## src/rtl/ram_2p_fifo_pkg.sv

```systemverilog
// Shared helpers for the ram_2p-backed FIFO: pointer sizing and modulo-DEPTH
// pointer advance, so DEPTH need not be a power of two.
package ram_2p_fifo_pkg;

  // Bits needed to address n entries; at least 1 so a 2-entry RAM still has an address bit.
  function automatic int log2(input int unsigned n);
    int r;
    r = 1;
    for (int i = 1; i < 32; i++) begin
      if ((32'd1 << i) < n) r = i + 1;
    end
    return r;
  endfunction

  function automatic int unsigned wrap_inc(input int unsigned ptr, input int unsigned depth);
    return (ptr == depth - 1) ? 0 : ptr + 1;
  endfunction

endpackage

```

## src/rtl/ram_2p.sv

```systemverilog
// Simple dual-port RAM: write port A, registered read port B.
// doutb holds its last value while enb is low; the FIFO depends on that.
module ram_2p #(
  parameter int WIDTH      = 64,
  parameter int DEPTH      = 32,
  parameter int ADDR_WIDTH = 5
) (
  input  logic                  clka,
  input  logic                  ena,
  input  logic                  wea,
  input  logic [ADDR_WIDTH-1:0] addra,
  input  logic [WIDTH-1:0]      dina,
  input  logic                  clkb,
  input  logic                  enb,
  input  logic [ADDR_WIDTH-1:0] addrb,
  output logic [WIDTH-1:0]      doutb
);

  logic [WIDTH-1:0] mem [DEPTH];

  always_ff @(posedge clka) begin
    if (ena && wea) mem[addra] <= dina;
  end

  always_ff @(posedge clkb) begin
    if (enb) doutb <= mem[addrb];
  end

endmodule

```

## src/rtl/ram_2p_fifo.sv

```systemverilog
// First-word-fall-through FIFO on a single ram_2p: push writes the RAM, a
// prefetch scheduler keeps the head word loaded on the RAM read port.
module ram_2p_fifo
  import ram_2p_fifo_pkg::*;
#(
  parameter int WIDTH      = 64,
  parameter int DEPTH      = 32,
  parameter int ADDR_WIDTH = log2(DEPTH),
  parameter int AFULL      = DEPTH - 2
) (
  input  logic                  clk,
  input  logic                  rst,
  input  logic                  push,
  input  logic [WIDTH-1:0]      din,
  output logic                  full,
  output logic                  almost_full,
  input  logic                  pop,
  output logic [WIDTH-1:0]      dout,
  output logic                  empty,
  output logic [ADDR_WIDTH:0]   count,
  output logic                  ovf,
  output logic                  udf
);

  localparam logic [ADDR_WIDTH:0] DEPTH_C = (ADDR_WIDTH + 1)'(DEPTH);
  localparam logic [ADDR_WIDTH:0] AFULL_C = (ADDR_WIDTH + 1)'(AFULL);

  logic [ADDR_WIDTH-1:0] wptr;
  logic [ADDR_WIDTH-1:0] rptr;
  logic [ADDR_WIDTH:0]   ram_cnt;
  logic                  head_vld;
  logic                  wr_go;
  logic                  rd_go;
  logic [ADDR_WIDTH:0]   ram_cnt_nxt;

  // Both ports are gated by rst so a push or pop in the reset cycle never touches the RAM.
  always_comb begin
    wr_go       = push & ~full & ~rst;
    rd_go       = (ram_cnt != '0) & (~head_vld | pop) & ~rst;
    ram_cnt_nxt = ram_cnt + (ADDR_WIDTH + 1)'(wr_go) - (ADDR_WIDTH + 1)'(rd_go);
  end

  assign full        = (ram_cnt == DEPTH_C);
  assign empty       = ~head_vld;
  assign count       = ram_cnt + (ADDR_WIDTH + 1)'(head_vld);
  assign almost_full = (count >= AFULL_C);

  always_ff @(posedge clk) begin
    if (rst) begin
      wptr     <= '0;
      rptr     <= '0;
      ram_cnt  <= '0;
      head_vld <= 1'b0;
      ovf      <= 1'b0;
      udf      <= 1'b0;
    end else begin
      if (wr_go) wptr <= ADDR_WIDTH'(wrap_inc(32'(wptr), DEPTH));
      if (rd_go) rptr <= ADDR_WIDTH'(wrap_inc(32'(rptr), DEPTH));
      ram_cnt <= ram_cnt_nxt;
      if (rd_go)    head_vld <= 1'b1;
      else if (pop) head_vld <= 1'b0;
      if (push && full)    ovf <= 1'b1;
      if (pop && !head_vld) udf <= 1'b1;
    end
  end

  // The head word is the RAM read register itself; it holds between prefetches.
  ram_2p #(
    .WIDTH     (WIDTH),
    .DEPTH     (DEPTH),
    .ADDR_WIDTH(ADDR_WIDTH)
  ) u_ram (
    .clka (clk),
    .ena  (wr_go),
    .wea  (wr_go),
    .addra(wptr),
    .dina (din),
    .clkb (clk),
    .enb  (rd_go),
    .addrb(rptr),
    .doutb(dout)
  );

endmodule

```

## config.mk

```make
export PLATFORM = ihp-sg13g2
export DESIGN_NAME = ram_2p_fifo
export DESIGN_NICKNAME = d
export VERILOG_FILES = /design/src/rtl/ram_2p_fifo_pkg.sv /design/src/rtl/ram_2p.sv /design/src/rtl/ram_2p_fifo.sv
export SDC_FILE = /design/constraint.sdc
export NUM_CORES = 2
export LEC_CHECK = 0
export CORE_MARGIN = 18
export CORE_UTILIZATION = 60
export DETAILED_ROUTE_END_ITERATION = 12
export DONT_BUFFER_PORTS = 1
export PLACE_DENSITY = 0.81
export SLEW_MARGIN = 40
export SYNTH_ARGS = -nofsm -noshare
export SYNTH_HDL_FRONTEND = slang
export SYNTH_SLANG_ARGS = --single-unit
```

## constraint.sdc

```tcl
create_clock -name clk -period 5 [get_ports clk]
set_clock_uncertainty 0.05 [all_clocks]
set_input_delay 0 -clock clk [delete_from_list [all_inputs] [get_ports clk]]
set_output_delay 0 -clock clk [all_outputs]
set_load 0.03 [all_outputs]
```

==> summary.md <==
| Metric | Value |
|---|---|
| Final period util | 66.5% |
| Inserted Clock Buffers | 348 |
| Outcome | complete, but fails checks |
| Synth Cell Area | 180000 sq um |
| Final Slew Violations | 0 |
| Synth area leaders | dfrbpq_1, mux2_1, mux4_1 |
| Reg power frac | 53.9% |
| Final Util | 71.0% |
| Gr usage total | 13.5% |
| Initial antenna violation count | 4 |
| Top cells by count, synth | dfrbpq_1, mux2_1, mux4_1, buf_1, o21ai_1 |
| Yosys Warn Count | 1 |
| Worst Hold Class | in -> reg |
| Crit path time final | 3320 ps |
| Grt ovf | 0 |
| Max Cap Viol | 0 |
| Metal4 WL post-DR | 13500 um |
| Global-route wire length before repair | 531000 um |
| Actual slew at the worst max-slew pin | 1000 ps |
| RR Endpoint | u_ram.mem[4][0] |
| Tap Cells | 0 |
| Routed Antenna Nets | 0 |
| CP Data Arrival Time | 3610 ps |
| Top_reg_cell synth | dfrbpq_1 |
| Startpoint Class | input port |
| P_sw | 8390 uW |
| Power per cell area | 222 nW/um^2 |
| Reg2reg setup slack | 1840 ps |
| Worst slack, placed | 1870 ps |
| Failing checks | max-fanout violations |
| Drt pass-1 iters | 5 |
| TritonCTS clock tree | built |
| FMAX | 301 MHz |
| DR WL/cell | 40.9 um |
| Setup Crit Path Kind | in -> reg |
| Area leader, netlist | dfrbpq_1 |
| Final critical-path setup slack | 1680 ps |
| Die Ht | 583 um |
| Layout overhead on the synthesized area | 17.6% |
| DR WL Metal3 | 168000 um |
| Largest net degree at the start of global routing | 33 |
| Sequential fraction of the synthesis area | 58.1% |
| Sw frac | 17.9% |
| Critical Path Sink | u_ram.mem[4][0] |
| IO Port Bufs | 0 |
| Core area | 298000 sq um |
| Yosys top cell area share | 58.1% |
| DR iter-0 viols | 3626 |
| Final hold violations | 0 |
| Number of core rows | 144 |
| Setup Viol. Count Final | 0 |
| Die X-Extent | 583 um |
| Io pins | 143 |
| Reg2reg start | ram_cnt[1] |
| Leakage power | 7.02 uW |
| Top-count cell post-synth | dfrbpq_1 |
| Vias | 60600 |
| Combinational share of power | 11.0% |
| Routability congestion estimate | 0.462 |
| DRT Wirelength | 381000 um |
| Max Fanout on Critical Path | 8 |
| Metal2 wire length | 200000 um |
| FF-to-FF path depth | 8 |
| CTS root buffer | buf_16 |
| Post-synthesis average cell area | 27.6 sq um |
| Critical Path End Type | register |
| Yosys cell types | 37 |
| Relative max-transition margin | 60.0% |
| Clock latency on the worst-skew pair | 460 ps |
| #FFs+latches synth | 2131 |
| Vias per Instance | 6.51 |
| Setup TNS | 0 ps |
| CTS clk-pin slew, worst paths | 20 ps |
| DRC | 0 |
| Worst Path Required | 5280 ps |
| Clock Path Buffers | 4 |
| Initial Util | 60.4% |
| Int Power | 38500 uW |
| Vias in the first global route | 61900 |
| CP startpoint | rst |
| Max-fanout violation count | 1 |
| Clock share of power | 35.1% |
| DP Wirelength | 260000 um |
| Nets | 9347 |
| Post-CTS sizing | 0 |
| H-tree Lvls | 6 |
| Die area | 340000 sq um |
| Clock Sinks | 2131 |
| Unrepaired setup endpoints after global routing | false |
| # diodes | 0 |
| Syn Inst Count | 6510 |
| Max rail drop VDD | 3.52 mV |
| Share of post-route cells with drive strength above 1 | 4.70% |
## power by group through the flow
stage / Clock, uW / Sequential, uW / Combinational [uW]
after floorplan: 0 / 25200 / 4160
after global routing: 17000 / 25400 / 5430
after CTS: 16400 / 25300 / 4980
after detailed placement: 0 / 25500 / 4760
final: 16500 / 25300 / 5140
after global placement: 0 / 25500 / 4700
## critical path: stages
cell	delay, ps
dlygate4sd3_1	520
buf_1	300
buf_1	180
nand2b_1	210
nor2_2	150
nand4_1	360
nor3_2	630
buf_1	560
buf_1	430
mux2_1	240
## sequential cells by signal, indices dropped and copies added (netlist names)
register	flops
head_vld	1
ovf	1
u_ram.mem	2048
u_ram.doutb	64
ram_cnt	6
wptr	5
rptr	5
udf	1
## repair_timing
action | CTS | global route
setup endpoints to repair | 0 | 0
hold buffers | 69 | 0
endpoints found under the hold margin | 2067 | 0
setup buffers | 0 | 0
## layout make-up
class / count / area [sq um]
tie cells: 2131 / 15500
multi-input cells: 3607 / 65900
flip-flops and latches: 2131 / 104000
repair buffers: 1040 / 8210
inverters: 20 / 114
fillers: 11500 / 86200
clock buffers: 382 / 17300
## kinds of logic (layout without fill, tap and decap cells)
| group | after synthesis | in the layout | share of synthesized area (%) |
|---|---|---|---|
| other | 1 | 2131 | 0.00404 |
| XOR/XNOR | 18 | 18 | 0.145 |
| buffers and inverters | 771 | 1442 | 5.25 |
| multiplexers | 2588 | 2588 | 31.2 |
| flip-flops | 2131 | 2131 | 58.1 |
| AND/OR/NAND/NOR | 571 | 571 | 2.85 |
| AO/OA/AOI/OAI | 430 | 430 | 2.44 |
## per-stage QoR
step	instances	total power (uW)	instance area, sq um	hold WS, ps
floorplan	8640	29300	195000	163
global placement	8524	30200	190000	18.1
CTS	8975	46700	209000	9.21
detailed placement	8524	30300	190000	19.7
finish	9311	46900	211000	114
global route	9311	47900	211000	5.39
## worst min-delay path by stage
stage	slack (ps)	start	cells after the start	end
CTS	9	push	3	ovf
global placement	20	rst	1	head_vld
detailed placement	20	rst	1	head_vld
finish	110	din[42]	2	u_ram.mem[21][42]
floorplan	160	push	3	ovf
global route	5	din[42]	2	u_ram.mem[21][42]
## routing by layer
layer   vias up  global-route usage (%)  part of all wire, %
Metal1    29400                       -                    -
Metal2    29500                    33.0                   52
Metal3     1664                    21.4                   44
Metal4       28                   0.468                  3.5
Metal5        -                       0                0.043
## layout by cell type (no fill, tap or decap)
master	n
a21o_1	18
a21oi_1	49
a221oi_1	54
a22oi_1	75
and2_1	13
and3_1	1
buf_1	950
buf_16	382
buf_2	21
dfrbpq_1	2131
dlygate4sd3_1	69
inv_1	19
inv_4	1
mux2_1	2130
mux4_1	458
nand2_1	97
nand2_2	12
nand2b_1	136
nand3_1	45
nand3b_1	10
nand4_1	9
nor2_1	98
nor2_2	12
nor2b_1	16
nor2b_2	1
nor3_1	22
nor3_2	6
nor4_1	23
nor4_2	3
o21ai_1	234
or2_1	49
or3_1	17
or4_1	1
tiehi	2131
xnor2_1	14
xor2_1	4
Note: power is estimated with default switching activity, not from simulation.
